==> src/rtl/fetch_sequencer_pkg.sv <==
// -----------------------------------------------------------------------------
// fetch_sequencer_pkg
// Shared definitions for the instruction fetch sequencer and its watchdog:
//   fsm_state_t          - sequencer state encoding
//   DEFAULT_RESET_VECTOR - default PC loaded on reset
//   TMO_W                - width of the fetch-acknowledge timeout counter
//   is_word_aligned()    - true when an address has its two LSBs clear
// -----------------------------------------------------------------------------
package fetch_sequencer_pkg;

   typedef enum logic [2:0] {
      ST_IDLE   = 3'd0,
      ST_FETCH  = 3'd1,
      ST_EXEC   = 3'd2,
      ST_UPDATE = 3'd3,
      ST_HALT   = 3'd4
   } fsm_state_t;

   localparam logic [31:0] DEFAULT_RESET_VECTOR = 32'h0000_0000;

   localparam int TMO_W = 8;

   function automatic logic is_word_aligned(input logic [31:0] addr);
      return (addr[1:0] == 2'b00);
   endfunction

endpackage

==> src/rtl/fetch_sequencer_watchdog.sv <==
// -----------------------------------------------------------------------------
// fetch_watchdog
// Counts FETCH cycles that pass without an instruction-memory acknowledge.
// Ports:
//   clk, rst_n  - clock, asynchronous active-low reset
//   clear       - zero the counter (asserted on the edge that enters FETCH)
//   enable      - count this cycle (FETCH cycle without ack)
//   limit       - number of unacknowledged cycles allowed
//   expired     - the current cycle is the limit-th one without ack
// -----------------------------------------------------------------------------
module fetch_watchdog
   import fetch_sequencer_pkg::*;
(
   input  logic             clk,
   input  logic             rst_n,
   input  logic             clear,
   input  logic             enable,
   input  logic [TMO_W-1:0] limit,
   output logic             expired
);

   logic [TMO_W-1:0] count_q;

   // count_q holds the number of completed unacknowledged cycles, so the
   // limit-th cycle is the one that starts with count_q == limit-1.
   assign expired = (count_q == (limit - TMO_W'(1)));

   always_ff @(posedge clk or negedge rst_n) begin
      if (!rst_n) begin
         count_q <= '0;
      end else if (clear) begin
         count_q <= '0;
      end else if (enable && !expired) begin
         count_q <= count_q + TMO_W'(1);
      end
   end

endmodule

==> src/rtl/fetch_sequencer.sv <==
// -----------------------------------------------------------------------------
// fetch_sequencer
// Instruction fetch / execute / PC-update sequencer.
// Parameters:
//   RESET_VECTOR - word-aligned PC loaded on reset
//   ACK_TIMEOUT  - FETCH cycles without imem_ack before a bus error (2..255)
// Ports:
//   clk, rst_n          - clock, asynchronous active-low reset
//   run, halt_req       - start / stop requests
//   imem_req, imem_addr - fetch request and address (address is pc)
//   imem_ack, imem_rdata- fetch completion and instruction word
//   instr, instr_valid  - instruction register and execute strobe
//   exec_done           - datapath finished the current instruction
//   pc, pc_next         - current PC and branch-unit next PC
//   retired_count       - instructions retired (wraps modulo 2^32)
//   halted              - sequencer parked in HALT
//   bus_err             - sticky fetch timeout flag
//   misalign_err        - sticky misaligned pc_next flag
// -----------------------------------------------------------------------------
module fetch_sequencer
   import fetch_sequencer_pkg::*;
#(
   parameter logic [31:0] RESET_VECTOR = DEFAULT_RESET_VECTOR,
   parameter int          ACK_TIMEOUT  = 16
)(
   input  logic        clk,
   input  logic        rst_n,
   input  logic        run,
   input  logic        halt_req,
   output logic        imem_req,
   output logic [31:0] imem_addr,
   input  logic        imem_ack,
   input  logic [31:0] imem_rdata,
   output logic [31:0] instr,
   output logic        instr_valid,
   input  logic        exec_done,
   output logic [31:0] pc,
   input  logic [31:0] pc_next,
   output logic [31:0] retired_count,
   output logic        halted,
   output logic        bus_err,
   output logic        misalign_err
);

   localparam logic [TMO_W-1:0] TMO_LIMIT = TMO_W'(ACK_TIMEOUT);

   fsm_state_t  state_q, state_d;
   logic [31:0] pc_q;
   logic [31:0] instr_q;
   logic [31:0] retired_q;
   logic        bus_err_q;
   logic        misalign_q;

   logic        wd_clear;
   logic        wd_enable;
   logic        wd_expired;

   logic        fetch_hit;
   logic        fetch_timeout;
   logic        update_ok;
   logic        update_bad;

   fetch_watchdog u_watchdog (
      .clk     (clk),
      .rst_n   (rst_n),
      .clear   (wd_clear),
      .enable  (wd_enable),
      .limit   (TMO_LIMIT),
      .expired (wd_expired)
   );

   // Next-state and event decode. An ack in the timeout cycle still wins.
   always_comb begin
      state_d       = state_q;
      fetch_hit     = 1'b0;
      fetch_timeout = 1'b0;
      update_ok     = 1'b0;
      update_bad    = 1'b0;
      unique case (state_q)
         ST_IDLE: begin
            if (halt_req) begin
               state_d = ST_HALT;
            end else if (run) begin
               state_d = ST_FETCH;
            end
         end
         ST_FETCH: begin
            if (imem_ack) begin
               fetch_hit = 1'b1;
               state_d   = ST_EXEC;
            end else if (wd_expired) begin
               fetch_timeout = 1'b1;
               state_d       = ST_HALT;
            end
         end
         ST_EXEC: begin
            if (exec_done) begin
               state_d = ST_UPDATE;
            end
         end
         ST_UPDATE: begin
            if (!is_word_aligned(pc_next)) begin
               update_bad = 1'b1;
               state_d    = ST_HALT;
            end else begin
               update_ok = 1'b1;
               state_d   = halt_req ? ST_HALT : ST_FETCH;
            end
         end
         ST_HALT: begin
            state_d = ST_HALT;
         end
         default: begin
            state_d = ST_IDLE;
         end
      endcase
   end

   // The watchdog restarts on every entry into FETCH and counts only
   // unacknowledged FETCH cycles.
   assign wd_clear  = (state_q != ST_FETCH) && (state_d == ST_FETCH);
   assign wd_enable = (state_q == ST_FETCH) && !imem_ack;

   always_ff @(posedge clk or negedge rst_n) begin
      if (!rst_n) begin
         state_q <= ST_IDLE;
      end else begin
         state_q <= state_d;
      end
   end

   always_ff @(posedge clk or negedge rst_n) begin
      if (!rst_n) begin
         pc_q       <= RESET_VECTOR;
         instr_q    <= '0;
         retired_q  <= '0;
         bus_err_q  <= 1'b0;
         misalign_q <= 1'b0;
      end else begin
         if (fetch_hit) begin
            instr_q <= imem_rdata;
         end
         if (fetch_timeout) begin
            bus_err_q <= 1'b1;
         end
         if (update_ok) begin
            pc_q      <= pc_next;
            retired_q <= retired_q + 32'd1;
         end
         if (update_bad) begin
            misalign_q <= 1'b1;
         end
      end
   end

   // Moore outputs decoded from the state register only.
   assign imem_req      = (state_q == ST_FETCH);
   assign instr_valid   = (state_q == ST_EXEC);
   assign halted        = (state_q == ST_HALT);

   assign imem_addr     = pc_q;
   assign pc            = pc_q;
   assign instr         = instr_q;
   assign retired_count = retired_q;
   assign bus_err       = bus_err_q;
   assign misalign_err  = misalign_q;

endmodule

==> config.mk <==
export PLATFORM = ihp-sg13g2
export DESIGN_NAME = fetch_sequencer
export DESIGN_NICKNAME = d
export VERILOG_FILES = /design/src/rtl/fetch_sequencer_pkg.sv /design/src/rtl/fetch_sequencer_watchdog.sv /design/src/rtl/fetch_sequencer.sv
export SDC_FILE = /design/constraint.sdc
export NUM_CORES = 1
export LEC_CHECK = 0
export BUFFER_PORTS_ARGS = -buffer_cell sg13g2_buf_4
export CORE_UTILIZATION = 53
export CTS_CLUSTER_DIAMETER = 30
export DETAILED_ROUTE_END_ITERATION = 16
export PLACE_DENSITY = 0.87
export SLEW_MARGIN = 20
export SYNTH_ARGS = -nofsm -noshare
export SYNTH_HDL_FRONTEND = slang
export SYNTH_SLANG_ARGS = --single-unit
==> constraint.sdc <==
create_clock -name clk -period 2.1 [get_ports clk]
set_input_delay 0.315 -clock clk [delete_from_list [all_inputs] [get_ports clk]]
set_output_delay 0.315 -clock clk [all_outputs]
set_load 0.005 [all_outputs]
=== Word level (Yosys, flattened, before mapping) ===
Index checks and enable logic that the tools add are counted.

* Bits in registers: 109
* Input port bits: 70
* Output and inout port bits: 133
* Word-level logic and storage cells: 43

* Add/sub/neg operators: 2
* Equality and inequality tests: 7
* Muxes and demuxes: 19
* Reduce and logical (&&, ||, !) cells: 8

{| class="wikitable"
|+ Operators with widths
! kind !! number
|-
| $add 32x1->32 const B || 1
|-
| $mux 3 || 7
|-
| $mux 8 || 2
|-
| $pmux 3 s5 || 1
|-
| $mux 1 || 9
|-
| $add 8x1->8 const B || 1
|-
| $eq 8x4->1 const B || 1
|-
| $eq 3x1->1 const B || 2
|-
| $eq 3x2->1 const B || 2
|-
| $eq 3x3->1 const B || 1
|-
| $logic_and 1x1->1 || 3
|-
| $logic_not 3->1 || 1
|-
| $ne 3x1->1 const B || 1
|-
| $logic_not 1->1 || 2
|-
| $logic_not 2->1 || 1
|-
| $reduce_bool 2->1 || 1
|}

=== Logic depth before layout (Yosys ltp) ===
Gate-level depths: netlist of run 1.

* Depth after elaboration: 7
* Mapped depth: 7
* Depth with buffers taken out: 5

=== By module ===
Synthesis of run 1 repeated with hierarchy kept, for this count alone.

* Cell total of the unflattened synthesis: 400
* Area total of the unflattened synthesis: 8827.0 µm²

{| class="wikitable"
|+ By module, submodules not included
! module !! instances !! cells an instance !! area each (µm²) !! seq. area each (µm²)
|-
| fetch_sequencer || 1 || 318 || 7624.1 || 4947.9
|-
| fetch_watchdog || 1 || 82 || 1202.9 || 391.9
|}

=== Least setup slack after synthesis of run 1 ===
OpenSTA, ideal clock, no wires.

* Path kind: input to register
* Start point: in pc_next[0]
* End point: reg retired_q[29], in the netlist retired_count[29]
* Setup time: 0.123 ns
* Arrival time: 1.168 ns
* Data required time: 1.977 ns
* Path slack: 0.809 ns
* Stages: 6
* Buffers on the path: 1
* Cell sequence: or2_1 -> nor4_2 -> and2_1 -> buf_4 -> nand4_1 -> xnor2_1

* Word-level cells in the longest chain between the ends: 3

{| class="wikitable"
|+ RTL lines
! item !! line !! source
|-
| start: declaration || fetch_sequencer.sv:38 || <nowiki>input logic [31:0] pc_next,</nowiki>
|-
| $logic_not 2->1 || fetch_sequencer_pkg.sv:24 || <nowiki>return (addr[1:0] == 2'b00);</nowiki>
|-
| $mux 1 || fetch_sequencer.sv:102 || <nowiki>if (!is_word_aligned(pc_next)) begin</nowiki>
|-
| $mux 1 || fetch_sequencer.sv:79 || <nowiki>unique case (state_q)</nowiki>
|-
| end signal: assignment || fetch_sequencer.sv:148 || <nowiki>retired_q <= retired_q + 32'd1;</nowiki>
|-
| end: declaration || fetch_sequencer.sv:50 || <nowiki>logic [31:0] retired_q;</nowiki>
|}

Every way passes these cells.
A chain may end at the register's enable or synchronous reset.

=== Final worst setup path of run 1 ===
* Start point: reg state_q[1]
* End point: reg retired_q[21], in the netlist retired_count[21]

* Word-level cells in the longest chain between the ends: 2

{| class="wikitable"
|+ RTL lines
! item !! line !! source
|-
| start: declaration || fetch_sequencer.sv:47 || <nowiki>fsm_state_t state_q, state_d;</nowiki>
|-
| start signal: assignment || fetch_sequencer.sv:128 || <nowiki>state_q <= state_d;</nowiki>
|-
| $eq 3x2->1 || fetch_sequencer.sv:79 ||
|-
| $mux 1 || fetch_sequencer.sv:79 ||
|}

Every way passes these cells.

==> results.py, run 1 <==
metrics = {
    "run_status": {
        "status": "finished, violations left",
        "violations": "fanout limit",
    },
    "timing": {
        "timing.setup.tns_ps": 0,
        "setup_viol": 0,
        "tightest_slew_ps": 360,
        "rsz0062_at_grt": "false",
        "fin_ws_ps": 493,
        "min_period_ps": 1610,
        "report.final.hold_viol_count": 0,
        "post-route-period-util": 0.765,
        "finalClockSkew_ps": 4.99,
        "max_freq_ghz": 0.622,
        "hold_ws_ps": 169,
        "drv_fanout": 1,
        "final_max_slew_viol_count": 0,
        "relSlewSlack": 0.856,
    },
    "placement": {
        "post-place-ws_ps": 438,
        "io_buffers": 202,
        "dp_hpwl_microns": 14900,
        "place_inst": 545,
        "gp_congestion": 0.538,
        "place_area_sq_mm": 0.0111,
    },
    "floorplanning": {
        "die_w_microns": 160,
        "io_pins": 203,
        "die-area_sq_mm": 0.0257,
        "fp.dieH_microns": 160,
        "rows": 32,
        "taps": 0,
        "core_sq_mm": 0.0151,
        "start_util": 0.552,
    },
    "synthesis": {
        "ys_seq_area_frac": 0.640,
        "yosysUniqueCellTypes": 29,
        "synth_cells": 355,
        "synth_nets": 425,
        "synthTopCellsByArea": "dfrbpq_1 64%, mux2_1 13%, xnor2_1 4.4%",
        "yosysTopAreaCell": "dfrbpq_1",
        "synth_ff_type": "dfrbpq_1",
        "syn-cell-area_sq_mm": 0.00834,
        "avgSynthCellArea_sq_um": 23.5,
        "synth_top_area_share": 0.640,
        "synth_seq_cells": 109,
        "ys_warn_count": 1,
    },
    "global_routing": {
        "grt_pass1_vias": 3465,
        "gr-total-overflow": 0,
        "grt_max_degree": 17,
        "antenna_found_initial": 0,
        "grtUsageTotal": 0.0935,
        "grt_pass1_wl_microns": 26800,
    },
    "worst_hold_path": {
        "holdCritPathClass": "in -> reg",
        "whs_path_depth": 2,
    },
    "pwr": {
        "powerDensity_mw_per_mm2": 372,
        "total_leakage_power_nw": 329,
        "p_total_mw": 4.30,
        "vdd.ir_drop.worst_v": 0.00629,
    },
    "critical_path": {
        "startpoint_type": "flop",
        "cp-end-kind": "flop",
        "path_max_fanout": 8,
        "cp_top_family": "simple AND/OR/NAND/NOR gates",
        "slowest_delay_ps": 340,
        "reg2regPathDepth": 7,
        "crit_cells": 7,
        "crit_arrival_ps": 1820,
        "cp.required_ps": 2310,
        "crit_type": "reg -> reg",
        "path_cells": "buf_1 -> nand2b_1 -> nor4_2 -> and2_1 -> buf_1 -> nand4_1 -> xnor2_1",
        "path_buf_inv": 2,
        "cp_slowest_cell": "nor4_2",
        "path_common_cell": "buf_1",
    },
    "routing": {
        "firstDrtPassIters": 4,
        "via_count": 3257,
        "wl_per_cell_microns": 31.7,
        "drcViolationCount": 0,
        "dr.first_iter.drc_count": 121,
        "viasPerCell": 5.76,
        "ant_nets": 0,
        "postRouteWirelength_microns": 17900,
    },
    "layout": {
        "final_cells": 565,
        "fin_area_sq_mm": 0.0116,
        "fillCellCount": 583,
        "n_antenna_cell": 0,
        "final_util": 0.766,
        "syn_to_final_growth_pct": 38.6,
        "regArea_sq_mm": 0.00534,
        "multi_input_area_sq_mm": 0.00262,
        "drive_gt1_frac": 0.400,
        "finalNetCount": 634,
    },
    "clocking": {
        "cts-root-buf": "buf_4",
        "cts_buffers": 17,
        "cts_setup_buffers": 0,
        "clock_latency_ps": 330,
        "cts_hold_buf": 0,
        "clk_pin_slew_ps": 40,
        "clkSinkCount": 109,
        "ctsResizeCount": 0,
        "htreeDepth": 4,
        "cts_max_path_buffers": 2,
        "cts_tree": "built",
    },
    "run": {
        "max-cap-violations": 0,
    },
}
==> final timing paths <==
check	slack, ps	to	start
min in group asynchronous	200	instr[18]$_DFFE_PN0P_	rst_n
max in group asynchronous	1320	retired_count[12]$_DFFE_PN0P_	rst_n
min	170	instr[26]$_DFFE_PN0P_	imem_rdata[26]
max reg2reg	490	retired_count[21]$_DFFE_PN0P_	state_q[1]$_DFF_PN0_
min reg2reg	300	bus_err$_DFFE_PN0P_	bus_err$_DFFE_PN0P_
max	490	retired_count[21]$_DFFE_PN0P_	state_q[1]$_DFF_PN0_
==> worst reg2reg max path: stages, from the launching register on <==
cell	delay, ps
dfrbpq_1	210
buf_1	150
nand2b_1	120
nor4_2	340
and2_1	200
buf_1	180
nand4_1	170
xnor2_1	120
==> area by class of cell <==
class | count | area share
Clock buffer | 17 | 0.0339
Clock inverter | 3 | 0.00141
Multi-Input combinational cell | 198 | 0.227
Timing Repair Buffer | 233 | 0.273
Sequential cell | 109 | 0.462
Inverter | 5 | 0.00235
==> routing by layer <==
layer	wire, microns	GRT usage
Metal2	11000	0.264
Metal3	6700	0.125
Metal4	231	0.00141
Metal5	2	0
==> cells in the mapped netlist, types with 3 or more instances <==
library cell and count:
nand4_1 12, o21ai_1 4, nor4_2 3, and4_1 3
nand2b_1 6, nand2_1 13, inv_1 5, dfrbpq_1 109
nor2_1 12, xnor2_1 25, buf_2 3, and2_1 6
buf_1 37, nor2b_1 3, xor2_1 11, a21oi_1 4
and3_1 4, nor3_1 5, nand3_1 15, mux2_1 62
==> where the power goes <==
part,internal [mW],switching [mW]
Clock,0.579,0.461
Combinational,0.200,0.0963
Sequential,2.92,0.0434
Total,3.70,0.601
==> state kept, by name, summed over array words and instances (netlist names) <==
signal,count
u_watchdog.count_q,8
state_q,3
retired_count,32
imem_addr,32
misalign_err,1
instr,32
bus_err,1
==> cell usage in the layout (no fill, tap or decap), types with 2 or more instances in the layout <==
cell type	Yosys	layout
mux2_1	62	62
buf_2	3	2
buf_4	2	203
nand4_1	12	12
nor4_2	3	3
nand3_1	15	15
nor3_1	5	5
and4_1	3	3
nand2b_1	6	6
nand2_1	13	13
nor2b_1	3	3
o21ai_1	4	4
nand3b_1	2	2
buf_1	37	29
dfrbpq_1	109	109
nor4_1	2	2
xnor2_1	25	25
nor2_1	12	12
a21oi_1	4	4
and3_1	4	4
xor2_1	11	11
inv_1	5	8
buf_8	1	16
and2_1	6	6
or2_1	2	2
==> logic make-up (layout without fill, tap and decap cells) <==
group                  after synthesis  in the layout  share of synthesized area
multiplexers                        62             62                      0.135
XOR/XNOR                            36             36                     0.0627
AO/OA/AOI/OAI                       10             10                     0.0115
AND/OR/NAND/NOR                     90             90                      0.105
flip-flops                         109            109                      0.640
buffers and inverters               48            258                     0.0450
(Power assumes the default switching activity.)
==> run 2, diff against run 1 <==
- CORE_UTILIZATION: 53 -> 49
- PLACE_DENSITY: 0.87 -> 0.81
- clock period: 2.1 -> 1.7 ns (I/O delays scaled with it)
==> results.py, run 2 (same netlist as run 1, synthesis figures left out) <==
metrics = {
    "run_status": {
        "status": "finished, violations left",
        "violations": "fanout limit",
    },
    "routing": {
        "drcViolationCount": 0,
        "via_count": 3241,
        "ant_nets": 0,
        "metal4RoutedLength_microns": 84,
        "wl_per_cell_microns": 31.7,
        "maxUsedRoutingLayer": "Metal4",
        "metal3_length_microns": 6400,
        "metal2_length_microns": 11600,
        "postRouteWirelength_microns": 18000,
        "firstDrtPassIters": 4,
        "viasPerCell": 5.69,
        "dr.first_iter.drc_count": 129,
    },
    "timing": {
        "final_max_slew_viol_count": 0,
        "fin_ws_ps": 222,
        "setup_viol": 0,
        "report.final.hold_viol_count": 0,
        "hold_ws_ps": 107,
        "post-route-period-util": 0.869,
        "max_freq_ghz": 0.677,
        "timing.setup.tns_ps": 0,
        "tightest_slew_ps": 434,
        "finalClockSkew_ps": 3.69,
        "drv_fanout": 1,
        "min_period_ps": 1480,
        "rsz0062_at_grt": "false",
        "relSlewSlack": 0.827,
    },
    "floorplanning": {
        "die_w_microns": 165,
        "io_pins": 203,
        "fp.dieH_microns": 165,
        "core_sq_mm": 0.0167,
        "rows": 34,
        "taps": 0,
        "start_util": 0.499,
        "die-area_sq_mm": 0.0274,
    },
    "pwr": {
        "vdd.ir_drop.worst_v": 0.0106,
        "powerDensity_mw_per_mm2": 459,
        "total_leakage_power_nw": 425,
    },
    "critical_path": {
        "r2r_start": "retired_count[5]$_DFFE_PN0P_",
        "cp.required_ps": 1910,
        "reg2regPathDepth": 6,
        "crit_arrival_ps": 1690,
        "startpoint_type": "flop",
        "crit_end": "retired_count[29]$_DFFE_PN0P_",
        "reg2reg_to": "retired_count[29]$_DFFE_PN0P_",
        "crit_type": "reg -> reg",
        "critPathLaunch": "retired_count[5]$_DFFE_PN0P_",
        "cp-end-kind": "flop",
        "path_max_fanout": 7,
        "r2r_slack_ps": 220,
    },
    "layout": {
        "drive_gt1_frac": 0.400,
        "finalNetCount": 639,
        "n_antenna_cell": 0,
        "syn_to_final_growth_pct": 39.3,
        "layout_commonest_cell": "buf_4",
        "fin_area_sq_mm": 0.0116,
        "final_util": 0.695,
        "most-common-layout-cells": "203 x buf_4, 109 x dfrbpq_1, 62 x mux2_1",
    },
    "clocking": {
        "clk_pin_slew_ps": 40,
        "ctsResizeCount": 0,
        "clkSinkCount": 109,
        "cts_hold_buf": 0,
        "cts_max_path_buffers": 2,
        "clock_latency_ps": 330,
        "cts_tree": "built",
        "cts-root-buf": "buf_4",
        "cts_buffers": 17,
        "htreeDepth": 4,
        "cts_setup_buffers": 0,
    },
    "global_routing": {
        "gr-total-overflow": 0,
        "grt_max_degree": 17,
        "grt_pass1_vias": 3534,
        "grt_pass1_wl_microns": 26800,
        "antenna_found_initial": 0,
        "grtUsageTotal": 0.0896,
    },
    "placement": {
        "io_buffers": 202,
        "post-place-ws_ps": 238,
        "gp_congestion": 0.533,
        "place_area_sq_mm": 0.0112,
        "dp_hpwl_microns": 15000,
    },
    "run": {
        "max-cap-violations": 0,
    },
    "worst_hold_path": {
        "holdCritPathClass": "in -> reg",
    },
}
## run 2: report_power, final
group / switching, mW / internal, mW / total (mW)
Sequential: 0.0515 / 3.60 / 3.65
Clock: 0.592 / 0.715 / 1.31
Combinational: 0.117 / 0.247 / 0.365
## run 2: layout make-up
cell class,instances,area (sq um)
flip-flops and latches,109,5340
fillers,733,5110
repair buffers,238,3220
multi-input cells,198,2620
clock buffers,17,392
inverters,5,27.2
clock inverters,3,16.3
## run 2: worst min path at each step
stage               slack (ps)                       endpoint                           from  cells after the start
floorplan                  260  retired_count[31]$_DFFE_PN0P_  retired_count[31]$_DFFE_PN0P_                      1
global placement           270       misalign_err$_DFFE_PN0P_       misalign_err$_DFFE_PN0P_                      2
detailed placement         280       misalign_err$_DFFE_PN0P_       misalign_err$_DFFE_PN0P_                      2
CTS                         90       imem_addr[7]$_DFFE_PN0P_                     pc_next[7]                      2
global route                70       imem_addr[6]$_DFFE_PN0P_                     pc_next[6]                      2
finish                     110           state_q[0]$_DFF_PN0_                      exec_done                      2
## run 2: through the flow
| stage | std cells | power (mW) |
|---|---|---|
| detailed placement | 550 | 4.06 |
| global placement | 550 | 4.05 |
| CTS | 570 | 5.36 |
| global route | 570 | 5.47 |
| floorplan | 355 | 3.76 |
| finish | 570 | 5.33 |
## run 2: critical path, cell delays in order, from the launching register on
cell and delay [ps]:
dfrbpq_1 250, nand4_1 210, nor4_1 230, and2_1 230, buf_1 150, nand4_1 160, xnor2_1 130
## run 2: routing by layer
layer	track usage	vias up
Metal5	0	-
Metal1	-	1710
Metal2	0.262	1510
Metal3	0.113	21
Metal4	0	0
==> run 3, diff against run 2 <==
- CORE_UTILIZATION: 49 -> 50
- PLACE_DENSITY: 0.81 -> 0.82
- SYNTH_HIERARCHICAL: not set -> 1
==> results.py, run 3 <==
metrics = {
    "clocking": {
        "cts_tree": "built",
        "cts_max_path_buffers": 2,
        "cts-root-buf": "buf_4",
        "ctsResizeCount": 0,
        "cts_setup_buffers": 0,
        "clk_pin_slew_ps": 40,
        "cts_hold_buf": 0,
        "clock_latency_ps": 330,
        "cts_buffers": 17,
        "clkSinkCount": 109,
        "htreeDepth": 4,
    },
    "layout": {
        "layout_commonest_cell": "buf_4",
        "most-common-layout-cells": "203 x buf_4, 109 x dfrbpq_1, 65 x mux2_1",
        "n_antenna_cell": 0,
        "multi_input_area_sq_mm": 0.00307,
        "drive_gt1_frac": 0.347,
        "fin_area_sq_mm": 0.0123,
        "syn_to_final_growth_pct": 39.7,
        "finalNetCount": 718,
        "fillCellCount": 712,
        "regArea_sq_mm": 0.00534,
    },
    "critical_path": {
        "cp-end-kind": "flop",
        "startpoint_type": "flop",
        "path_common_cell": "or3_1",
        "crit_type": "reg -> reg",
        "reg2regPathDepth": 7,
        "slowest_delay_ps": 280,
        "crit_arrival_ps": 1660,
        "cp.required_ps": 1910,
        "cp_slowest_cell": "a221oi_1",
        "path_cells": "xor2_1 -> or3_1 -> mux2_1 -> a221oi_1 -> and2_1 -> or3_1 -> a21oi_2",
        "path_max_fanout": 8,
    },
    "placement": {
        "io_buffers": 202,
        "place_area_sq_mm": 0.0119,
        "post-place-ws_ps": 263,
        "dp_hpwl_microns": 15300,
        "gp_congestion": 0.544,
    },
    "synthesis": {
        "synth_top_cells_by_count": "109 x dfrbpq_1, 65 x mux2_1, 41 x buf_1, 32 x xnor2_1, 21 x nand2_1",
        "synth_compound_area_frac": 0.0236,
        "synth-simple-area-share": 0.125,
        "synth_comb_area_leader": "multiplexers",
        "synthXorXnorAreaFrac": 0.0658,
        "synth_mux_area_frac": 0.134,
        "yosysTopAreaCell": "dfrbpq_1",
        "synthTopCellsByArea": "dfrbpq_1 60%, mux2_1 13%, xnor2_1 5.3%",
        "synth_top_area_share": 0.605,
        "ys_warn_count": 4,
        "synth_most_common_cell": "dfrbpq_1",
        "synth_seq_cells": 109,
        "yosysUniqueCellTypes": 34,
        "synth_cells": 400,
        "syn-cell-area_sq_mm": 0.00883,
        "ys_seq_area_frac": 0.605,
        "synth_ff_type": "dfrbpq_1",
        "avgSynthCellArea_sq_um": 22.1,
    },
    "pwr": {
        "p_total_mw": 5.09,
        "vdd.ir_drop.worst_v": 0.00586,
        "net-switching-power_uw": 705,
        "comb_power_share": 0.051,
        "total_leakage_power_nw": 404,
        "powerDensity_mw_per_mm2": 413,
        "switching_share": 0.139,
        "p_int_mw": 4.38,
        "p_seq_frac": 0.692,
        "p_clk_frac": 0.257,
    },
    "global_routing": {
        "grt_pass1_vias": 3819,
        "grtUsageTotal": 0.0899,
        "antenna_found_initial": 0,
        "gr-total-overflow": 0,
        "grt_pass1_wl_microns": 28400,
        "grt_max_degree": 17,
    },
    "floorplanning": {
        "core_sq_mm": 0.0170,
        "die-area_sq_mm": 0.0282,
        "start_util": 0.518,
        "taps": 0,
        "die_w_microns": 168,
        "fp.dieH_microns": 168,
        "io_pins": 203,
        "rows": 34,
    },
    "timing": {
        "report.final.hold_viol_count": 0,
        "fin_ws_ps": 243,
        "drv_fanout": 1,
        "relSlewSlack": 0.868,
        "finalClockSkew_ps": 2.87,
        "timing.setup.tns_ps": 0,
        "post-route-period-util": 0.857,
        "final_max_slew_viol_count": 0,
        "tightest_slew_ps": 331,
        "max_freq_ghz": 0.687,
        "hold_ws_ps": 109,
        "setup_viol": 0,
        "rsz0062_at_grt": "false",
        "min_period_ps": 1460,
    },
    "routing": {
        "drcViolationCount": 0,
        "postRouteWirelength_microns": 18500,
        "dr.first_iter.drc_count": 130,
        "ant_nets": 0,
        "metal4RoutedLength_microns": 123,
        "maxUsedRoutingLayer": "Metal4",
        "metal2_length_microns": 9820,
        "metal3_length_microns": 8600,
        "via_count": 3517,
        "wl_per_cell_microns": 28.6,
        "firstDrtPassIters": 4,
        "viasPerCell": 5.42,
    },
    "run_status": {
        "status": "finished, violations left",
        "violations": "fanout limit",
    },
    "worst_hold_path": {
        "holdCritPathClass": "in -> reg",
        "whs_path_depth": 2,
    },
    "run": {
        "max-cap-violations": 0,
    },
}
## run 3: changes by cell type after synthesis, sizes merged, moves of 5 or more
cell and delta:
nand3b +5, or3 +5, nand2 +8, o21ai +7, xnor2 +7, and4 +5
## run 3: final cells by class
cell class / instances / area share
sequential: 109 / 0.433
timing repair buffer: 241 / 0.261
multi-input combinational: 237 / 0.249
clock buffer: 17 / 0.0318
tie: 37 / 0.0218
inverter: 5 / 0.00221
clock inverter: 3 / 0.00132
## run 3: metrics by stage
stage	std cells	utilization
detailed placement	629	0.700
CTS	649	0.724
global route	649	0.724
floorplan	435	-
global placement	629	0.700
finish	649	0.724
## run 3: power by group through the flow
stage                     logic (mW)  registers [mW]  clock network (mW)
final                          0.259            3.52                1.31
after global routing           0.279            3.52                1.44
after CTS                      0.261            3.52                1.33
after detailed placement       0.259            3.56                   0
after global placement         0.254            3.56                   0
after floorplan               0.0542            3.56                   0
## run 3: routing by layer
metal	global-route usage	vias to the layer above
Metal1	-	1900
Metal2	0.222	1594
Metal3	0.146	23
Metal4	0	0
Metal5	0	-
## run 3: critical path: cells and delay by family, from the launching register on
kind                      cells  cell delay, ps
and+or+nand+nor               3             530
DFF                           1             210
AOI/OAI and AO/OA             2             330
xor gates and xnor gates      1             130
muxes                         1             120
## run 3: worst paths after layout
path                                                   startpoint                                 to  slack [ps]
worst min register to register      retired_count[31]$_DFFE_PN0P_      retired_count[31]$_DFFE_PN0P_         290
worst min-delay path                                  pc_next[27]          imem_addr[27]$_DFFE_PN0P_         110
worst max register to register  u_watchdog/count_q[7]$_DFFE_PN0P_  u_watchdog/count_q[2]$_DFFE_PN0P_         240
min in group asynchronous                                   rst_n              instr[11]$_DFFE_PN0P_         130
max in group asynchronous                                   rst_n               state_q[1]$_DFF_PN0_        1050
worst max-delay path            u_watchdog/count_q[7]$_DFFE_PN0P_  u_watchdog/count_q[2]$_DFFE_PN0P_         240
## run 3: kinds of logic (layout without fill, tap and decap cells)
family                 after synthesis  in the layout
AND/OR/NAND/NOR                    111            111
buffers and inverters               52            266
AO/OA/AOI/OAI                       21             21
other                                2             37
multiplexers                        65             65
flip-flops                         109            109
XOR/XNOR                            40             40
